Note: the PDK is modified. The flow below ran on ASAP7 with modified .lib files, in which the cells' delays, pin capacitances and power were randomly rescaled. The results are therefore not those of the original ASAP7. The other PDK files (.lef, .gds, wire RC) are unchanged.

### config.mk
export PLATFORM = asap7
export DESIGN_NAME = fifo_wr_arbiter
export DESIGN_NICKNAME = d
export VERILOG_FILES = /design/src/rtl/fifo_wr_arbiter.sv
export SDC_FILE = /design/constraint.sdc
export NUM_CORES = 1
export LEC_CHECK = 0
export BUFFER_PORTS_ARGS = -buffer_cell BUFx2_ASAP7_75t_R
export CAP_MARGIN = 20
export CORE_ASPECT_RATIO = 1.1
export CORE_MARGIN = 1.5
export CORE_UTILIZATION = 53
export CORNER = WC
export CTS_BUF_LIST = BUFx8_ASAP7_75t_R
export DETAILED_ROUTE_END_ITERATION = 8
export PLACE_DENSITY = 0.89
export SYNTH_ARGS = -nofsm -noshare
export SYNTH_HDL_FRONTEND = slang
export SYNTH_SLANG_ARGS = --single-unit
export WC_NLDM_LIB_FILES = /design/modified/asap7sc7p5t_AO_RVT_SS_nldm_211120.lib /design/modified/asap7sc7p5t_INVBUF_RVT_SS_nldm_220122.lib /design/modified/asap7sc7p5t_OA_RVT_SS_nldm_211120.lib /design/modified/asap7sc7p5t_SIMPLE_RVT_SS_nldm_211120.lib /design/modified/asap7sc7p5t_SEQ_RVT_SS_nldm_220123.lib
### constraint.sdc
# times in ps, capacitances in fF
create_clock -name clk -period 1370 [get_ports clk]
set_input_delay 137 -clock clk [delete_from_list [all_inputs] [get_ports clk]]
set_output_delay 137 -clock clk [all_outputs]
set_load 10 [all_outputs]
### src/rtl/fifo_wr_arbiter.sv
`default_nettype none
// ============================================================================
// Module   : fifo_wr_arbiter
// Purpose  : Round-robin arbiter sharing one FIFO write port among requesters,
//            granting bursts of up to MAX_BURST beats.
// Revision : 1.0
// ============================================================================
module fifo_wr_arbiter #(
   parameter int NUM_REQ    = 4,
   parameter int DATA_WIDTH = 8,
   parameter int MAX_BURST  = 4,
   localparam int c_id_w    = (NUM_REQ > 1) ? $clog2(NUM_REQ) : 1,
   localparam int c_cnt_w   = $clog2(MAX_BURST) + 1
) (
   input  logic                          clk,
   input  logic                          rst,
   input  logic [NUM_REQ-1:0]            req_valid,
   input  logic [NUM_REQ-1:0]            req_last,
   input  logic [NUM_REQ*DATA_WIDTH-1:0] req_data,
   output logic [NUM_REQ-1:0]            req_ready,
   input  logic                          fifo_full,
   output logic                          fifo_wr_en,
   output logic [DATA_WIDTH-1:0]         fifo_data_in,
   output logic [c_id_w-1:0]             grant_id,
   output logic                          grant_active
);

   typedef enum logic [0:0] {
      S_IDLE  = 1'b0,
      S_GRANT = 1'b1
   } state_t;

   state_t              r_state, w_state_nxt;
   logic [c_id_w-1:0]   r_grant_id, w_grant_id_nxt;
   logic [c_id_w-1:0]   r_last_grant, w_last_grant_nxt;
   logic                r_grant_active, w_grant_active_nxt;
   logic [c_cnt_w-1:0]  r_beat_cnt, w_beat_cnt_nxt;

   logic                w_any;
   logic [c_id_w-1:0]   w_sel;
   logic                w_g_valid;
   logic                w_g_last;
   logic [DATA_WIDTH-1:0] w_g_data;
   logic                w_transfer;
   logic                w_in_grant;

   assign w_in_grant = (r_state == S_GRANT);

   // Granted requester's signals.
   always_comb begin
      w_g_valid = 1'b0;
      w_g_last  = 1'b0;
      w_g_data  = '0;
      for (int i = 0; i < NUM_REQ; i++) begin
         if (r_grant_id == c_id_w'(i)) begin
            w_g_valid = req_valid[i];
            w_g_last  = req_last[i];
            w_g_data  = req_data[i*DATA_WIDTH +: DATA_WIDTH];
         end
      end
   end

   // Round-robin search: outer loop sets priority, starting just after the last owner.
   always_comb begin
      w_any = 1'b0;
      w_sel = '0;
      for (int k = 1; k <= NUM_REQ; k++) begin
         for (int i = 0; i < NUM_REQ; i++) begin
            if (!w_any && (i == (int'(r_last_grant) + k) % NUM_REQ) && req_valid[i]) begin
               w_any = 1'b1;
               w_sel = c_id_w'(i);
            end
         end
      end
   end

   assign w_transfer = w_in_grant && w_g_valid && !fifo_full;

   always_comb begin
      w_state_nxt        = r_state;
      w_grant_id_nxt     = r_grant_id;
      w_grant_active_nxt = r_grant_active;
      w_beat_cnt_nxt     = r_beat_cnt;
      w_last_grant_nxt   = r_last_grant;
      case (r_state)
         S_IDLE: begin
            if (w_any) begin
               w_state_nxt        = S_GRANT;
               w_grant_id_nxt     = w_sel;
               w_grant_active_nxt = 1'b1;
               w_beat_cnt_nxt     = '0;
            end
         end
         S_GRANT: begin
            if (!w_g_valid) begin
               w_state_nxt        = S_IDLE;
               w_last_grant_nxt   = r_grant_id;
               w_grant_active_nxt = 1'b0;
            end else if (w_transfer) begin
               if (w_g_last || (r_beat_cnt == c_cnt_w'(MAX_BURST - 1))) begin
                  w_state_nxt        = S_IDLE;
                  w_last_grant_nxt   = r_grant_id;
                  w_grant_active_nxt = 1'b0;
               end else begin
                  w_beat_cnt_nxt = r_beat_cnt + c_cnt_w'(1);
               end
            end
         end
         default: begin
            w_state_nxt        = S_IDLE;
            w_grant_active_nxt = 1'b0;
         end
      endcase
   end

   always_ff @(posedge clk or posedge rst) begin
      if (rst) begin
         r_state        <= S_IDLE;
         r_grant_id     <= '0;
         r_grant_active <= 1'b0;
         r_beat_cnt     <= '0;
         r_last_grant   <= c_id_w'(NUM_REQ - 1);
      end else begin
         r_state        <= w_state_nxt;
         r_grant_id     <= w_grant_id_nxt;
         r_grant_active <= w_grant_active_nxt;
         r_beat_cnt     <= w_beat_cnt_nxt;
         r_last_grant   <= w_last_grant_nxt;
      end
   end

   always_comb begin
      req_ready = '0;
      for (int i = 0; i < NUM_REQ; i++) begin
         req_ready[i] = w_in_grant && !fifo_full && (r_grant_id == c_id_w'(i));
      end
   end

   assign fifo_wr_en   = w_transfer;
   assign fifo_data_in = r_grant_active ? w_g_data : '0;
   assign grant_id     = r_grant_id;
   assign grant_active = r_grant_active;

endmodule
`default_nettype wire

### asap7_excerpts/config.mk
# From asap7/config.mk (excerpt)
# The design's config.mk overrides what is set with ?=.
export DONT_USE_CELLS          = *x1p*_ASAP7* *xp*_ASAP7*
export DONT_USE_CELLS          += SDF* ICG*
export MIN_ROUTING_LAYER       ?= M2
export MIN_CLK_ROUTING_LAYER   ?= M4
export MAX_ROUTING_LAYER       ?= M7
### asap7_excerpts/tech.lef
# From asap7/lef/asap7_tech_1x_201209.lef (excerpt)
LAYER M1
  TYPE ROUTING ;
  DIRECTION VERTICAL ;
  PITCH 0.036 ;
  WIDTH 0.018 ;
END M1
LAYER M2
  TYPE ROUTING ;
  DIRECTION HORIZONTAL ;
  WIDTH 0.018 ;
  PITCH 0.045 0.036 ;
END M2
LAYER M3
  TYPE ROUTING ;
  DIRECTION VERTICAL ;
  PITCH 0.036 ;
  WIDTH 0.018 ;
END M3
LAYER M4
  TYPE ROUTING ;
  DIRECTION HORIZONTAL ;
  PITCH 0.048 ;
  WIDTH 0.024 ;
END M4
LAYER M5
  TYPE ROUTING ;
  DIRECTION VERTICAL ;
  PITCH 0.048 ;
  WIDTH 0.024 ;
END M5
LAYER M6
  TYPE ROUTING ;
  DIRECTION HORIZONTAL ;
  PITCH 0.064 ;
  WIDTH 0.032 ;
END M6
LAYER M7
  TYPE ROUTING ;
  DIRECTION VERTICAL ;
  PITCH 0.064 ;
  WIDTH 0.032 ;
  TYPE ROUTING ;
  DIRECTION VERTICAL ;
END M7
# From asap7/lef/asap7sc7p5t_28_R_1x_220121a.lef (excerpt)
SITE asap7sc7p5t
  CLASS CORE ;
  SIZE 0.054 BY 0.270 ;
END asap7sc7p5t
### asap7_excerpts/setRC.tcl
# From asap7/setRC.tcl (excerpt)
# Resistance in kohm and capacitance in fF, per um of wire. Final timing uses extracted values instead.
set_layer_rc -layer M2 -resistance 4.62311E-02 -capacitance 1.84542E-01
set_layer_rc -layer M3 -resistance 3.63251E-02 -capacitance 1.53955E-01
set_layer_rc -layer M4 -resistance 2.03083E-02 -capacitance 1.89434E-01
set_layer_rc -layer M5 -resistance 1.93005E-02 -capacitance 1.71593E-01
set_layer_rc -layer M6 -resistance 1.18619E-02 -capacitance 1.76146E-01
set_layer_rc -layer M7 -resistance 1.25311E-02 -capacitance 1.47030E-01
set_wire_rc -signal -resistance 3.23151E-02 -capacitance 1.73323E-01
set_wire_rc -clock -resistance 5.13971E-02 -capacitance 1.44549E-01
### asap7_excerpts/modified/cells.lib
/* modified .lib: these are not the original PDK's values */
/* An excerpt, not the whole library; the values are the modified ones that the flow read. It holds,
   for a selection of cell families, the type with the most instances after synthesis of run 1. Some
   cells of the worst setup path after layout of run 1 are included. Some of that path's arcs have
   their delay table, with only the index points near the path's slews and loads. Of an arc's
   conditions, only those that set its delay on the path are kept. The other tables are samples, cut
   to their first index points. All files have the units and conditions of the first. Other cells,
   attributes and tables are omitted. */
/* /design/modified/asap7sc7p5t_AO_RVT_SS_nldm_211120.lib (modified) */
library (asap7sc7p5t_AO_RVT_SS_nldm_211120) {
  delay_model : table_lookup;
  capacitive_load_unit (1,ff);
  leakage_power_unit : "1pW";
  time_unit : "1ps";
  voltage_unit : "1V";
  nom_voltage : 0.63;
  lu_table_template (delay_template_7x7_x1) {
    variable_1 : input_net_transition;
    variable_2 : total_output_net_capacitance;
  }
  power_lut_template (power_template_7x7_x1) {
    variable_1 : input_transition_time;
    variable_2 : total_output_net_capacitance;
  }
  cell (AO21x1_ASAP7_75t_R) {
    area : 0.08748;
    leakage_power () {
      value : 861.608;
    }
    pin (Y) {
      direction : output;
      function : "(A1 * A2) + (B)";
      timing () {
        related_pin : "A1";
        timing_sense : positive_unate;
        timing_type : combinational;
        cell_rise (delay_template_7x7_x1) {
          index_1 ("5, 10, 20");
          index_2 ("0.72, 1.44, 2.88");
          values ( \
            "38.758, 47.0055, 62.2005", \
            "40.7414, 48.9937, 64.1866", \
            "44.5775, 52.776, 67.9738" \
          );
        }
      }
      internal_power () {
        related_pin : "B";
        when : "(!A1 * !A2)";
        rise_power (power_template_7x7_x1) {
          index_1 ("5, 10, 20");
          index_2 ("0.72, 1.44");
          values ( \
            "0.106512, 0.110006", \
            "0.103427, 0.107056", \
            "0.097754, 0.100965" \
          );
        }
      }
    }
    pin (A1) {
      direction : input;
      capacitance : 0.339574;
    }
    pin (A2) {
      direction : input;
      capacitance : 0.348646;
    }
    pin (B) {
      direction : input;
      capacitance : 0.349233;
    }
  }
}
/* /design/modified/asap7sc7p5t_INVBUF_RVT_SS_nldm_220122.lib (modified) */
library (asap7sc7p5t_INVBUF_RVT_SS_nldm_211120) {
  lu_table_template (delay_template_7x7_x1) {
    variable_1 : input_net_transition;
    variable_2 : total_output_net_capacitance;
  }
  cell (BUFx2_ASAP7_75t_R) {
    area : 0.0729;
    leakage_power () {
      value : 942.95;
    }
    pin (Y) {
      direction : output;
      function : "A";
      timing () {
        related_pin : "A";
        timing_sense : positive_unate;
        timing_type : combinational;
        cell_rise (delay_template_7x7_x1) {
          index_1 ("20, 40, 80");
          index_2 ("5.76, 11.52, 23.04");
          values ( \
            "55.1531, 78.1419, 123.653", \
            "63.5595, 86.4451, 131.968", \
            "76.4344, 99.4814, 144.855" \
          );
        }
      }
    }
    pin (A) {
      direction : input;
      capacitance : 0.39507;
    }
  }
  cell (INVx1_ASAP7_75t_R) {
    area : 0.04374;
    leakage_power () {
      value : 459.653;
    }
    pin (Y) {
      direction : output;
      function : "!A";
    }
    pin (A) {
      direction : input;
      capacitance : 0.399349;
    }
  }
  cell (INVx2_ASAP7_75t_R) {
    area : 0.05832;
    pin (Y) {
      direction : output;
      function : "!A";
      timing () {
        related_pin : "A";
        timing_sense : negative_unate;
        timing_type : combinational;
        cell_fall (delay_template_7x7_x1) {
          index_1 ("160, 320");
          index_2 ("2.88, 5.76, 11.52");
          values ( \
            "49.8998, 69.9329, 99.295", \
            "67.86, 95.854, 136.535" \
          );
        }
      }
    }
    pin (A) {
      direction : input;
      capacitance : 0.765458;
    }
  }
}
/* /design/modified/asap7sc7p5t_OA_RVT_SS_nldm_211120.lib (modified) */
library (asap7sc7p5t_OA_RVT_SS_nldm_211120) {
  lu_table_template (delay_template_7x7_x1) {
    variable_1 : input_net_transition;
    variable_2 : total_output_net_capacitance;
  }
  cell (OA211x2_ASAP7_75t_R) {
    area : 0.11664;
    leakage_power () {
      value : 1189.7;
    }
    pin (Y) {
      direction : output;
      function : "(A1 * B * C) + (A2 * B * C)";
      timing () {
        related_pin : "C";
        timing_sense : positive_unate;
        timing_type : combinational;
        when : "(A1 * !A2 * B)";
        cell_fall (delay_template_7x7_x1) {
          index_1 ("40, 80, 160");
          index_2 ("1.44, 2.88");
          values ( \
            "108.82, 119.333", \
            "133.734, 144.212", \
            "176.705, 187.85" \
          );
        }
      }
    }
    pin (A1) {
      direction : input;
      capacitance : 0.36654;
    }
    pin (A2) {
      direction : input;
      capacitance : 0.389936;
    }
    pin (B) {
      direction : input;
      capacitance : 0.295603;
    }
    pin (C) {
      direction : input;
      capacitance : 0.303876;
    }
  }
}
/* /design/modified/asap7sc7p5t_SIMPLE_RVT_SS_nldm_211120.lib (modified) */
library (asap7sc7p5t_SIMPLE_RVT_SS_nldm_211120) {
  lu_table_template (delay_template_7x7_x1) {
    variable_1 : input_net_transition;
    variable_2 : total_output_net_capacitance;
  }
  power_lut_template (power_template_7x7_x1) {
    variable_1 : input_transition_time;
    variable_2 : total_output_net_capacitance;
  }
  cell (AND2x2_ASAP7_75t_R) {
    area : 0.08748;
    leakage_power () {
      value : 1377.66;
    }
    pin (Y) {
      direction : output;
      function : "(A * B)";
      timing () {
        related_pin : "A";
        timing_sense : positive_unate;
        timing_type : combinational;
        cell_rise (delay_template_7x7_x1) {
          index_1 ("5, 10, 20");
          index_2 ("1.44, 2.88");
          values ( \
            "32.0147, 38.434", \
            "33.628, 40.0441", \
            "36.5918, 42.9879" \
          );
        }
      }
      internal_power () {
        related_pin : "B";
        rise_power (power_template_7x7_x1) {
          index_1 ("5, 10");
          index_2 ("1.44, 2.88, 5.76");
          values ( \
            "0.176337, 0.18402, 0.190844", \
            "0.17418, 0.181355, 0.188365" \
          );
        }
      }
    }
    pin (A) {
      direction : input;
      capacitance : 0.331147;
    }
    pin (B) {
      direction : input;
      capacitance : 0.362887;
    }
  }
  cell (NAND2x1_ASAP7_75t_R) {
    area : 0.08748;
    leakage_power () {
      value : 489.552;
    }
    pin (Y) {
      direction : output;
      function : "(!A) + (!B)";
      timing () {
        related_pin : "A";
        timing_sense : negative_unate;
        timing_type : combinational;
        cell_rise (delay_template_7x7_x1) {
          index_1 ("5, 10");
          index_2 ("0.72, 1.44, 2.88");
          values ( \
            "14.4924, 19.0877, 28.0847", \
            "16.0842, 20.719, 29.7534" \
          );
        }
      }
    }
    pin (A) {
      direction : input;
      capacitance : 0.850907;
    }
    pin (B) {
      direction : input;
      capacitance : 0.850488;
    }
  }
  cell (NOR2x1_ASAP7_75t_R) {
    area : 0.08748;
    leakage_power () {
      value : 973.822;
    }
    pin (Y) {
      direction : output;
      function : "(!A * !B)";
    }
    pin (A) {
      direction : input;
      capacitance : 0.68635;
    }
    pin (B) {
      direction : input;
      capacitance : 0.697627;
    }
  }
  cell (NOR3x2_ASAP7_75t_R) {
    area : 0.2916;
    pin (Y) {
      direction : output;
      function : "(!A * !B * !C)";
      timing () {
        related_pin : "A";
        timing_sense : negative_unate;
        timing_type : combinational;
        cell_rise (delay_template_7x7_x1) {
          index_1 ("40, 80, 160");
          index_2 ("1.44, 2.88, 5.76");
          values ( \
            "33.715, 43.2196, 58.8678", \
            "40.3329, 52.6422, 73.4091", \
            "47.1512, 63.7132, 90.3547" \
          );
        }
      }
    }
    pin (A) {
      direction : input;
      capacitance : 1.82751;
    }
    pin (B) {
      direction : input;
      capacitance : 1.77886;
    }
    pin (C) {
      direction : input;
      capacitance : 1.63535;
    }
  }
  cell (OR2x2_ASAP7_75t_R) {
    area : 0.08748;
    leakage_power () {
      value : 1256.16;
    }
    pin (Y) {
      direction : output;
      function : "(A) + (B)";
      timing () {
        related_pin : "A";
        timing_sense : positive_unate;
        timing_type : combinational;
        cell_rise (delay_template_7x7_x1) {
          index_1 ("5, 10");
          index_2 ("1.44, 2.88");
          values ( \
            "25.4445, 30.6202", \
            "27.2813, 32.452" \
          );
        }
      }
    }
    pin (A) {
      direction : input;
      capacitance : 0.435191;
    }
    pin (B) {
      direction : input;
      capacitance : 0.447875;
    }
  }
  cell (TIEHIx1_ASAP7_75t_R) {
    area : 0.04374;
    leakage_power () {
      value : 0.56426;
    }
    pin (H) {
      direction : output;
      function : "1";
    }
  }
}
/* /design/modified/asap7sc7p5t_SEQ_RVT_SS_nldm_220123.lib (modified) */
library (asap7sc7p5t_SEQ_RVT_SS_nldm_220123) {
  lu_table_template (delay_template_7x7) {
    variable_1 : input_net_transition;
    variable_2 : total_output_net_capacitance;
  }
  power_lut_template (passive_power_template_7x1) {
    variable_1 : input_transition_time;
  }
  cell (DFFASRHQNx1_ASAP7_75t_R) {
    area : 0.37908;
    leakage_power () {
      value : 2843.12;
    }
    pin (QN) {
      direction : output;
      function : "IQN";
      timing () {
        related_pin : "CLK";
        timing_sense : non_unate;
        timing_type : rising_edge;
        cell_rise (delay_template_7x7) {
          index_1 ("5, 10, 20");
          index_2 ("5.76, 11.52");
          values ( \
            "156.334, 207.153", \
            "158.76, 209.583", \
            "163.644, 214.461" \
          );
        }
      }
    }
    pin (CLK) {
      direction : input;
      capacitance : 0.286428;
      internal_power () {
        when : "(!D * !RESETN * !SETN * !QN)";
        rise_power (passive_power_template_7x1) {
          index_1 ("5, 10");
          values ( \
            "0.229249, 0.227552" \
          );
        }
      }
    }
    pin (D) {
      direction : input;
      capacitance : 0.348355;
    }
    pin (RESETN) {
      direction : input;
      capacitance : 0.464657;
    }
    pin (SETN) {
      direction : input;
      capacitance : 0.677431;
    }
    ff (IQN,IQNN) {
      clear : "!SETN";
      clocked_on : "CLK";
      next_state : "!D";
      preset : "!RESETN";
    }
  }
}
(results with the modified .lib)
Cells and area after synthesis of run 1, for the excerpt's cell types
{"cell": "AO21x1", "count": 22, "total_area_um2": 1.925}
{"cell": "AND2x2", "count": 21, "total_area_um2": 1.837}
{"cell": "BUFx2", "count": 19, "total_area_um2": 1.385}
{"cell": "OA211x2", "count": 13, "total_area_um2": 1.516}
{"cell": "INVx1", "count": 13, "total_area_um2": 0.569}
{"cell": "DFFASRHQNx1", "count": 9, "total_area_um2": 3.412}
{"cell": "OR2x2", "count": 9, "total_area_um2": 0.787}
{"cell": "NAND2x1", "count": 5, "total_area_um2": 0.437}
{"cell": "NOR2x1", "count": 2, "total_area_um2": 0.175}
{"cell": "NOR3x2", "count": 1, "total_area_um2": 0.292}
{"cell": "INVx2", "count": 1, "total_area_um2": 0.058}
{"cell": "TIEHIx1", "count": 1, "total_area_um2": 0.044}
{"cell": "types not in the excerpt (13)", "count": 28, "total_area_um2": 3.397}
{"cell": "all cells", "count": 144, "total_area_um2": 15.834}

Worst setup path after layout of run 1, arc by arc
With extracted wires. A load is pins plus wire; the timer also models wire resistance, so a delay can differ from the table's value at that load.
{"block": "layout_launch", "path_type": "reg2out", "launch_clk_at_ps": 73.0}
{"cell": "DFFASRHQNx1", "pins": "CLK -> QN", "edges": "rise -> rise", "wire_delay_in_ps": 0.0, "in_slew_ps": 18.4, "fanout": 17, "load_fF": 9.55, "cell_delay_ps": 195.7}
{"cell": "INVx2", "pins": "A -> Y", "edges": "rise -> fall", "wire_delay_in_ps": 1.5, "in_slew_ps": 207.4, "fanout": 14, "load_fF": 6.92, "cell_delay_ps": 83.8}
{"cell": "OA211x2", "pins": "C -> Y", "edges": "fall -> fall", "wire_delay_in_ps": 0.4, "in_slew_ps": 98.6, "fanout": 2, "load_fF": 2.33, "cell_delay_ps": 150.2}
{"cell": "NOR3x2", "pins": "A -> Y", "edges": "fall -> rise", "wire_delay_in_ps": 0.1, "in_slew_ps": 48.6, "fanout": 5, "load_fF": 3.17, "cell_delay_ps": 46.9}
{"cell": "BUFx2", "pins": "A -> Y", "edges": "rise -> rise", "wire_delay_in_ps": 0.2, "in_slew_ps": 65.1, "fanout": 1, "load_fF": 10.18, "cell_delay_ps": 88.6}
{"block": "layout_path_end", "arrival_ps": 641.6, "required_time_ps": 1233.0, "setup_slack_ps": 591.4}

(results with the modified .lib)
==> results of run 1 <==
[metrics by stage]
stage | utilization [%] | hold WS (ps) | setup WS (ps) | power, uW | cells
after floorplan | - | 102 | 737 | 80.8 | 152
after global placement | 72.2 | 111 | 685 | 85.7 | 231
after detailed placement | 72.2 | 111 | 669 | 86.5 | 231
after CTS | 74.3 | 82.3 | 589 | 95.0 | 235
after global routing | 74.3 | 85.3 | 563 | 98.0 | 235
final | 74.3 | 80.8 | 591 | 94.6 | 235
[critical path: stages, from the launching register on]
cell and delay [ps]:
DFFASRHQNx1 196, INVx2 84, OA211x2 150, NOR3x2 47
BUFx2 89
[worst max path at each step]
stage                                       start         endpoint  slack [ps]  cells past startpoint
after detailed placement  grant_id[0]$_DFFE_PP0P_       fifo_wr_en         669                      4
after CTS                 grant_id[0]$_DFFE_PP0P_       fifo_wr_en         589                      4
final                     grant_id[0]$_DFFE_PP0P_       fifo_wr_en         591                      4
after global routing      grant_id[0]$_DFFE_PP0P_       fifo_wr_en         563                      4
after global placement    grant_id[0]$_DFFE_PP0P_       fifo_wr_en         685                      4
after floorplan           grant_id[1]$_DFFE_PP0P_  fifo_data_in[6]         737                      7
[layer usage]
metal | vias to the layer above | wire (um)
M1 | 579 | -
M2 | 742 | 149
M3 | 126 | 184
M4 | 31 | 51
M5 | 0 | 26
M6 | 0 | 0
M7 | - | 0
[cell usage in the layout (no fill, tap or decap), types with 2 or more instances in the layout]
cell | netlist | routed
BUFx2 | 19 | 58
AO21x1 | 22 | 22
AND2x2 | 21 | 21
INVx1 | 13 | 14
OA211x2 | 13 | 13
OR2x2 | 9 | 9
DFFASRHQNx1 | 9 | 9
TIEHIx1 | 1 | 9
AND3x1 | 6 | 6
NAND2x1 | 5 | 5
AOI21x1 | 5 | 5
OR3x1 | 3 | 3
BUFx8 | 0 | 3
AO221x1 | 2 | 2
OAI21x1 | 2 | 2
AOI211x1 | 2 | 2
NOR2x1 | 2 | 2
AO31x2 | 2 | 2
[kinds of logic after synthesis]
logic type             after synthesis  synth area share (%)
AOI/OAI and AO/OA                   51                  36.2
buffers and inverters               34                  13.4
DFF                                  9                  21.5
other                                1                 0.276
and+or+nand+nor                     49                  28.5
[power groups by stage]
stage                     clock (uW)  combinational, uW  sequential [uW]
after floorplan                    0               68.9             11.9
after global placement             0               72.1             13.6
after detailed placement           0               72.8             13.8
after CTS                       8.36               73.0             13.6
after global routing            8.67               75.4             14.0
final                           8.25               72.8             13.6
[sequential cells by signal (all words and copies together), names as in the netlist]
| signal | count |
|---|---|
| r_state | 1 |
| r_last_grant | 2 |
| grant_id | 2 |
| r_beat_cnt | 3 |
| grant_active | 1 |
[layout make-up]
cell class	count	area, um2	area share, %
clock buffers	3	0.525	2.52
well taps	40	1.17	5.61
inverters	14	0.627	3.02
repair buffers	59	4.37	21.0
tie cells	9	0.394	1.89
clock inverters	1	0.0437	0.210
multi-input cells	100	10.2	49.3
flip-flops and latches	9	3.41	16.4
==> impl_metrics.py, run 1 <==
metrics = {
    "synth": {
        "yosys.cell_count.top_type": "AO21x1",
        "synth.distinct_cells": 25,
        "avgSynthCellArea_um2": 0.110,
        "ys_seq_elements": 9,
        "synth_top_flop_cell": "DFFASRHQNx1",
        "synth_cells": 144,
        "ys_seq_area_share_pct": 21.5,
        "synthTopCellsByCount": "AO21x1, AND2x2, BUFx2",
        "synth_top_area_share_pct": 21.5,
        "yosysTopAreaCell": "DFFASRHQNx1",
        "ys_warn_count": 1,
        "synthArstFlopShare_pct": 100,
        "syn_area_um2": 15.8,
        "yosys-top-cells-area": "DFFASRHQNx1, AO21x1, AND2x2",
    },
    "detailed_routing": {
        "via_count": 1478,
        "totalWireLength_um": 412,
        "avgViaCountPerCell": 6.29,
        "ant_nets": 0,
        "drt-wirelength-per-cell_um": 1.75,
        "first_pass_iters": 4,
        "drc_errors": 0,
        "drt_iter0_drc": 34,
    },
    "critical_path": {
        "worstSetupPathType": "reg2out",
        "cp.arrival_ps": 642,
        "endpoint_kind": "primary output",
        "r2r-start": "grant_id[0]$_DFFE_PP0P_",
        "required_ps": 1233,
        "cp_max_fo": 17,
        "worst_setup_path_start_kind": "flop",
        "rr_worst_depth": 5,
        "reg2reg_to": "r_last_grant[1]$_DFFE_PP1P_",
        "rrSetupSlack_ps": 673,
    },
    "cells_and_area": {
        "antenna_cells": 0,
        "syn_to_final_growth_pct": 31.3,
        "fill_cells": 156,
        "drive_gt1_share_pct": 56.9,
        "final_cell_area_um2": 20.8,
        "fin_nets": 239,
    },
    "timing": {
        "rsz0062_at_grt": "no",
        "hold_violations": 0,
        "setup_violations": 0,
        "skew_ps": 1.21,
        "tns_ps": 0,
        "period_minus_slack_ps": 779,
        "fmax_mhz": 1280,
        "slew_viol_final": 0,
        "worst_pin_slew_ps": 207,
        "post-route-period-util_pct": 56.8,
        "slew_headroom_pct": 35.2,
    },
    "power_and_ir_drop": {
        "pwr-share-comb_pct": 76.9,
        "p_sw_share_pct": 47.9,
        "power.density_nw_per_um2": 4550,
        "intPower_uw": 49.2,
        "vdd_drop_max_mv": 2.15,
        "pwr-share-clk_pct": 8.7,
        "power.share.sequential_pct": 14.4,
        "switchingPower_uw": 45.3,
        "p_leak_uw": 0.125,
    },
    "flow_run": {
        "drv_cap": 0,
    },
    "global_routing": {
        "grt_overflow": 0,
        "m3_usage_pct": 12.7,
        "grt_util_m4_pct": 2.56,
        "grt_max_degree": 29,
        "grt_util_all_layers_pct": 7.01,
        "grt_busiest_layer": "M2",
        "use_m2_pct": 15.6,
        "grt_pass1_wl_um": 656,
        "grt_pass1_vias": 1382,
    },
    "cts": {
        "cts_setup_buffers": 0,
        "clockBufferDepth": 2,
        "cts.reportedPaths.clkPinSlew_ps": 18,
        "clkSinkCount": 9,
        "cts_buffers": 3,
        "hold_buffers": 0,
        "clock_latency_ps": 73,
        "cts_tree": "done",
        "ctsResizeCount": 0,
        "clockRootBuffer": "BUFx8",
        "htreeDepth": 1,
    },
    "placed_design": {
        "dpl_cell_area_um2": 20.2,
        "portBuffers": 58,
        "gp_congestion": 0.508,
        "dpl.hpwl_um": 339,
    },
    "die": {
        "io_pins": 59,
        "die_h_um": 8.73,
        "rows": 20,
        "fp.dieArea_um2": 71.7,
        "start_util_pct": 56.6,
        "coreArea_um2": 28.0,
        "die_w_um": 8.21,
    },
    "status": {
        "status": "complete, no violations",
    },
    "min_path": {
        "worstHoldPathType": "in2async",
    },
}
(Power assumes the default switching activity.)
==> run 2: changes to the inputs <==
Settings changed: CORE_UTILIZATION 53 to 44, PLACE_DENSITY 0.89 to 0.79.
Clock period 1370 ps to 709 ps, I/O delays scaled along.
(results with the modified .lib)
==> run 2 against run 1 <==
Worst setup slack worse by 510 ps. Clock-buffer cell count stayed put. Routed wire length shrank 0.24%. Sequential cell count did not move. Critical endpoint is now fifo_data_in[1]. Largest power group unchanged.
==> impl_metrics.py, run 2 (synthesized netlist as in run 1, its figures left out) <==
metrics = {
    "global_routing": {
        "grt_overflow": 0,
        "grt_max_degree": 28,
        "grt_pass1_vias": 1414,
        "grt_pass1_wl_um": 652,
        "grt_util_all_layers_pct": 6.05,
    },
    "timing": {
        "skew_ps": 0.946,
        "slew_viol_final": 0,
        "worst_pin_slew_ps": 121,
        "hold_slack_ps": 12.3,
        "slew_headroom_pct": 62.2,
        "setup_violations": 0,
        "fmax_mhz": 1590,
        "rsz0062_at_grt": "no",
        "tns_ps": 0,
        "period_minus_slack_ps": 631,
        "post-route-period-util_pct": 89.0,
        "hold_violations": 0,
    },
    "cells_and_area": {
        "final_cell_mix": "BUFx2, AO21x1, AND2x2",
        "syn_to_final_growth_pct": 33.9,
        "fill_cells": 188,
        "largest_reg_flops": 3,
        "fin_nets": 241,
        "drive_gt1_share_pct": 57.4,
        "top_register": "r_beat_cnt",
        "layout_commonest_cell": "BUFx2",
        "antenna_cells": 0,
        "final_cells": 241,
    },
    "detailed_routing": {
        "drc_errors": 0,
        "first_pass_iters": 2,
        "via_count": 1491,
        "avgViaCountPerCell": 6.19,
        "drt-wirelength-per-cell_um": 1.71,
        "ant_nets": 0,
        "drt_iter0_drc": 71,
        "totalWireLength_um": 411,
    },
    "critical_path": {
        "rrSetupSlack_ps": 145,
        "worstSetupPathType": "reg2out",
        "cp.arrival_ps": 560,
        "critical-path-top-delay-family": "buffers and inverters",
        "required_ps": 638,
        "setup.worst_path.start": "grant_id[1]$_DFFE_PP0P_",
        "critPathBufInv": 2,
        "endpoint_kind": "primary output",
        "worst_setup_path_start_kind": "flop",
        "r2r-start": "grant_id[0]$_DFFE_PP0P_",
        "crit_chain": "BUFx6f, AND2x2, AO21x1, OR2x2, OA211x2, BUFx2",
        "cp_slowest_cell": "DFFASRHQNx1",
        "slowest_delay_ps": 131,
        "cp_max_fo": 27,
    },
    "cts": {
        "clockRootBuffer": "BUFx8",
        "clockBufferDepth": 2,
        "cts_tree": "done",
        "hold_buffers": 0,
        "ctsResizeCount": 0,
        "clock_latency_ps": 72,
        "cts_buffers": 3,
        "htreeDepth": 1,
        "cts_setup_buffers": 0,
        "cts.reportedPaths.clkPinSlew_ps": 18,
        "clkSinkCount": 9,
    },
    "die": {
        "fp.dieArea_um2": 81.0,
        "rows": 22,
        "io_pins": 59,
        "die_w_um": 8.72,
        "coreArea_um2": 33.7,
        "die_h_um": 9.29,
        "start_util_pct": 47.0,
    },
    "flow_run": {
        "drv_cap": 0,
    },
    "status": {
        "status": "complete, no violations",
    },
    "placed_design": {
        "gp_congestion": 0.514,
        "dpl.hpwl_um": 353,
        "portBuffers": 58,
        "place_inst": 237,
    },
    "power_and_ir_drop": {
        "power.density_nw_per_um2": 8740,
        "p_leak_uw": 0.128,
        "vdd_drop_max_mv": 5.72,
    },
    "min_path": {
        "worstHoldPathType": "in2async",
    },
}
-- run 2: cell types whose count changed in the layout (fill, tap and decap cells not counted), sizes merged --
cell  before  now
BUF       62   64
-- run 2: cell type report --
type | instances | area [um2] | area share (%)
clock inverters | 1 | 0.0437 | 0.206
inverters | 14 | 0.627 | 2.96
clock buffers | 3 | 0.525 | 2.48
multi-input cells | 100 | 10.2 | 48.3
repair buffers | 61 | 4.67 | 22.0
tie cells | 9 | 0.394 | 1.86
well taps | 44 | 1.28 | 6.05
flip-flops and latches | 9 | 3.41 | 16.1
-- run 2: through the flow --
stage                     cell area (um2)  power, uW  util (%)  worst slack [ps]
after floorplan                      16.2        156         -               133
after global placement               20.6        169      61.3               157
after detailed placement             20.6        171      61.3               144
after CTS                            21.2        186      62.9              76.3
after global routing                 21.2        192      62.9              63.0
final                                21.2        185      62.9              78.2
-- run 2: path summary, 6_finish.rpt --
path | end | cells after the start
hold reg to reg | r_beat_cnt[2]$_DFFE_PP0P_ | 1
setup reg to reg | r_last_grant[0]$_DFFE_PP1P_ | 5
min in group clk | grant_id[1]$_DFFE_PP0P_ | 3
hold / removal | r_beat_cnt[0]$_DFFE_PP0P_ | 2
setup / recovery | fifo_data_in[1] | 6
max in group asynchronous | r_last_grant[1]$_DFFE_PP1P_ | 2
-- run 2: where the power goes --
group | switching, uW | internal (uW)
sequential | 4.64 | 19.7
combinational | 79.9 | 65.5
clock | 3.21 | 12.3
total | 87.7 | 97.5
-- run 2: routing by layer --
layer | vias up | GRT usage (%) | wire (um)
M4 | 36 | 1.98 | 41
M3 | 108 | 12.3 | 202
M7 | - | 0 | 0
M1 | 583 | - | -
M6 | 0 | 0 | 0
M5 | 0 | 2.96 | 31
M2 | 764 | 12.1 | 136
==> run 3: changes to the inputs <==
Settings changed: BUFFER_PORTS_ARGS -buffer_cell BUFx2_ASAP7_75t_R to -buffer_cell BUFx4_ASAP7_75t_R.
(results with the modified .lib)
==> run 3 against run 2 <==
Combinational power is 8% higher. Critical endpoint is now fifo_data_in[4]. Design area is 8.7% higher. Fmax is 0.92% higher.
==> impl_metrics.py, run 3 (synthesized netlist as in run 1, its figures left out) <==
metrics = {
    "status": {
        "status": "complete, no violations",
    },
    "die": {
        "io_pins": 59,
        "die_h_um": 9.29,
        "die_w_um": 8.72,
        "coreArea_um2": 33.7,
        "start_util_pct": 47.0,
        "fp.dieArea_um2": 81.0,
        "rows": 22,
    },
    "cells_and_area": {
        "syn_to_final_growth_pct": 45.5,
        "largest_reg_flops": 3,
        "fill_cells": 195,
        "drive_gt1_share_pct": 57.6,
        "layout_commonest_cell": "BUFx4",
        "antenna_cells": 0,
        "top_register": "r_beat_cnt",
        "final_cell_mix": "BUFx4, AO21x1, AND2x2",
        "fin_nets": 242,
    },
    "global_routing": {
        "grt_pass1_vias": 1476,
        "grt_overflow": 0,
        "grt_util_all_layers_pct": 6.49,
        "grt_pass1_wl_um": 704,
        "grt_max_degree": 19,
    },
    "min_path": {
        "worstHoldPathType": "in2async",
    },
    "detailed_routing": {
        "avgViaCountPerCell": 6.31,
        "ant_nets": 0,
        "via_count": 1526,
        "first_pass_iters": 2,
        "totalWireLength_um": 437,
        "drc_errors": 0,
        "drt-wirelength-per-cell_um": 1.81,
        "drt_iter0_drc": 55,
    },
    "timing": {
        "hold_violations": 0,
        "setup_violations": 0,
        "rsz0062_at_grt": "no",
        "skew_ps": 1.15,
        "fmax_mhz": 1600,
        "tns_ps": 0,
        "period_minus_slack_ps": 625,
        "slew_headroom_pct": 61.8,
        "worst_pin_slew_ps": 122,
        "slew_viol_final": 0,
        "post-route-period-util_pct": 88.2,
    },
    "critical_path": {
        "critical-path-top-delay-family": "buffers and inverters",
        "required_ps": 638,
        "worst_setup_path_start_kind": "flop",
        "worstSetupPathType": "reg2out",
        "endpoint_kind": "primary output",
        "critPathBufInv": 2,
        "slowest_delay_ps": 135,
        "cp_max_fo": 16,
        "crit_chain": "BUFx6f, AND2x2, AO21x1, OR2x2, OA211x2, BUFx4",
        "cp.arrival_ps": 554,
        "cp_slowest_cell": "DFFASRHQNx1",
    },
    "power_and_ir_drop": {
        "power.share.sequential_pct": 12.4,
        "intPower_uw": 109,
        "p_sw_share_pct": 44.9,
        "power.total_uw": 198,
        "vdd_drop_max_mv": 5.91,
        "switchingPower_uw": 88.7,
        "pwr-share-clk_pct": 8.0,
        "power.density_nw_per_um2": 8580,
        "pwr-share-comb_pct": 79.6,
        "p_leak_uw": 0.153,
    },
    "placed_design": {
        "dpl.hpwl_um": 368,
        "portBuffers": 58,
        "gp_congestion": 0.494,
    },
    "cts": {
        "cts_setup_buffers": 0,
        "clkSinkCount": 9,
        "cts.reportedPaths.clkPinSlew_ps": 19,
        "ctsResizeCount": 0,
        "htreeDepth": 1,
        "cts_buffers": 3,
        "hold_buffers": 0,
        "cts_tree": "done",
        "clock_latency_ps": 72,
        "clockBufferDepth": 2,
        "clockRootBuffer": "BUFx8",
    },
    "flow_run": {
        "drv_cap": 0,
    },
}
[run 3: cell types whose count changed in the layout (fill, tap and decap cells not counted)]
cell	change
BUFx2	-58
BUFx6f	+1
BUFx4	+58
[run 3: cell type report]
| class | instances | area [um2] | share of cell area [%] |
|---|---|---|---|
| Clock buffer | 3 | 0.525 | 2.28 |
| Clock inverter | 1 | 0.0437 | 0.190 |
| Inverter | 14 | 0.627 | 2.72 |
| Multi-Input combinational cell | 100 | 10.2 | 44.5 |
| Sequential cell | 9 | 3.41 | 14.8 |
| Tap cell | 44 | 1.28 | 5.57 |
| Tie cell | 9 | 0.394 | 1.71 |
| Timing Repair Buffer | 62 | 6.50 | 28.2 |
[run 3: metrics by stage]
stage          util (%)  worst slack (ps)  std cells  area (um2)  hold slack [ps]
6_report           68.4              83.9        242        23.0             30.9
5_1_grt            68.4              71.3        242        23.0             34.6
4_1_cts            68.4              81.1        242        23.0             31.4
3_5_place_dp       66.7               138        238        22.5              115
3_3_place_gp       66.7               149        238        22.5              113
2_1_floorplan         -               133        152        16.2             56.6
[run 3: path summary, 6_finish.rpt]
kind                                           start                          end  slack [ps]  cells past startpoint
max                          grant_id[1]$_DFFE_PP0P_              fifo_data_in[4]          84                      6
min                                              rst    r_beat_cnt[2]$_DFFE_PP0P_          31                      2
max reg2reg                  grant_id[1]$_DFFE_PP0P_  r_last_grant[0]$_DFFE_PP1P_         137                      6
min reg2reg                r_beat_cnt[2]$_DFFE_PP0P_    r_beat_cnt[2]$_DFFE_PP0P_         113                      1
max in group asynchronous                        rst  r_last_grant[0]$_DFFE_PP1P_         605                      2
min in group clk                        req_valid[0]      grant_id[1]$_DFFE_PP0P_          90                      3
[run 3: routing by layer]
metal / global-route usage [%] / up-vias / wire length, um
M7: 0 / - / 0
M6: 0 / 0 / 0
M5: 2.26 / 0 / 24
M4: 1.79 / 34 / 40
M3: 13.3 / 115 / 211
M2: 14.0 / 792 / 160
M1: - / 585 / -
[run 3: power by group through the flow]
stage	logic [uW]	registers (uW)	clock network, uW
2_1_floorplan	133	23.0	0
3_3_place_gp	156	24.5	0
3_5_place_dp	158	24.6	0
4_1_cts	158	24.5	15.9
5_1_grt	163	24.9	16.4
6_report	157	24.4	15.9
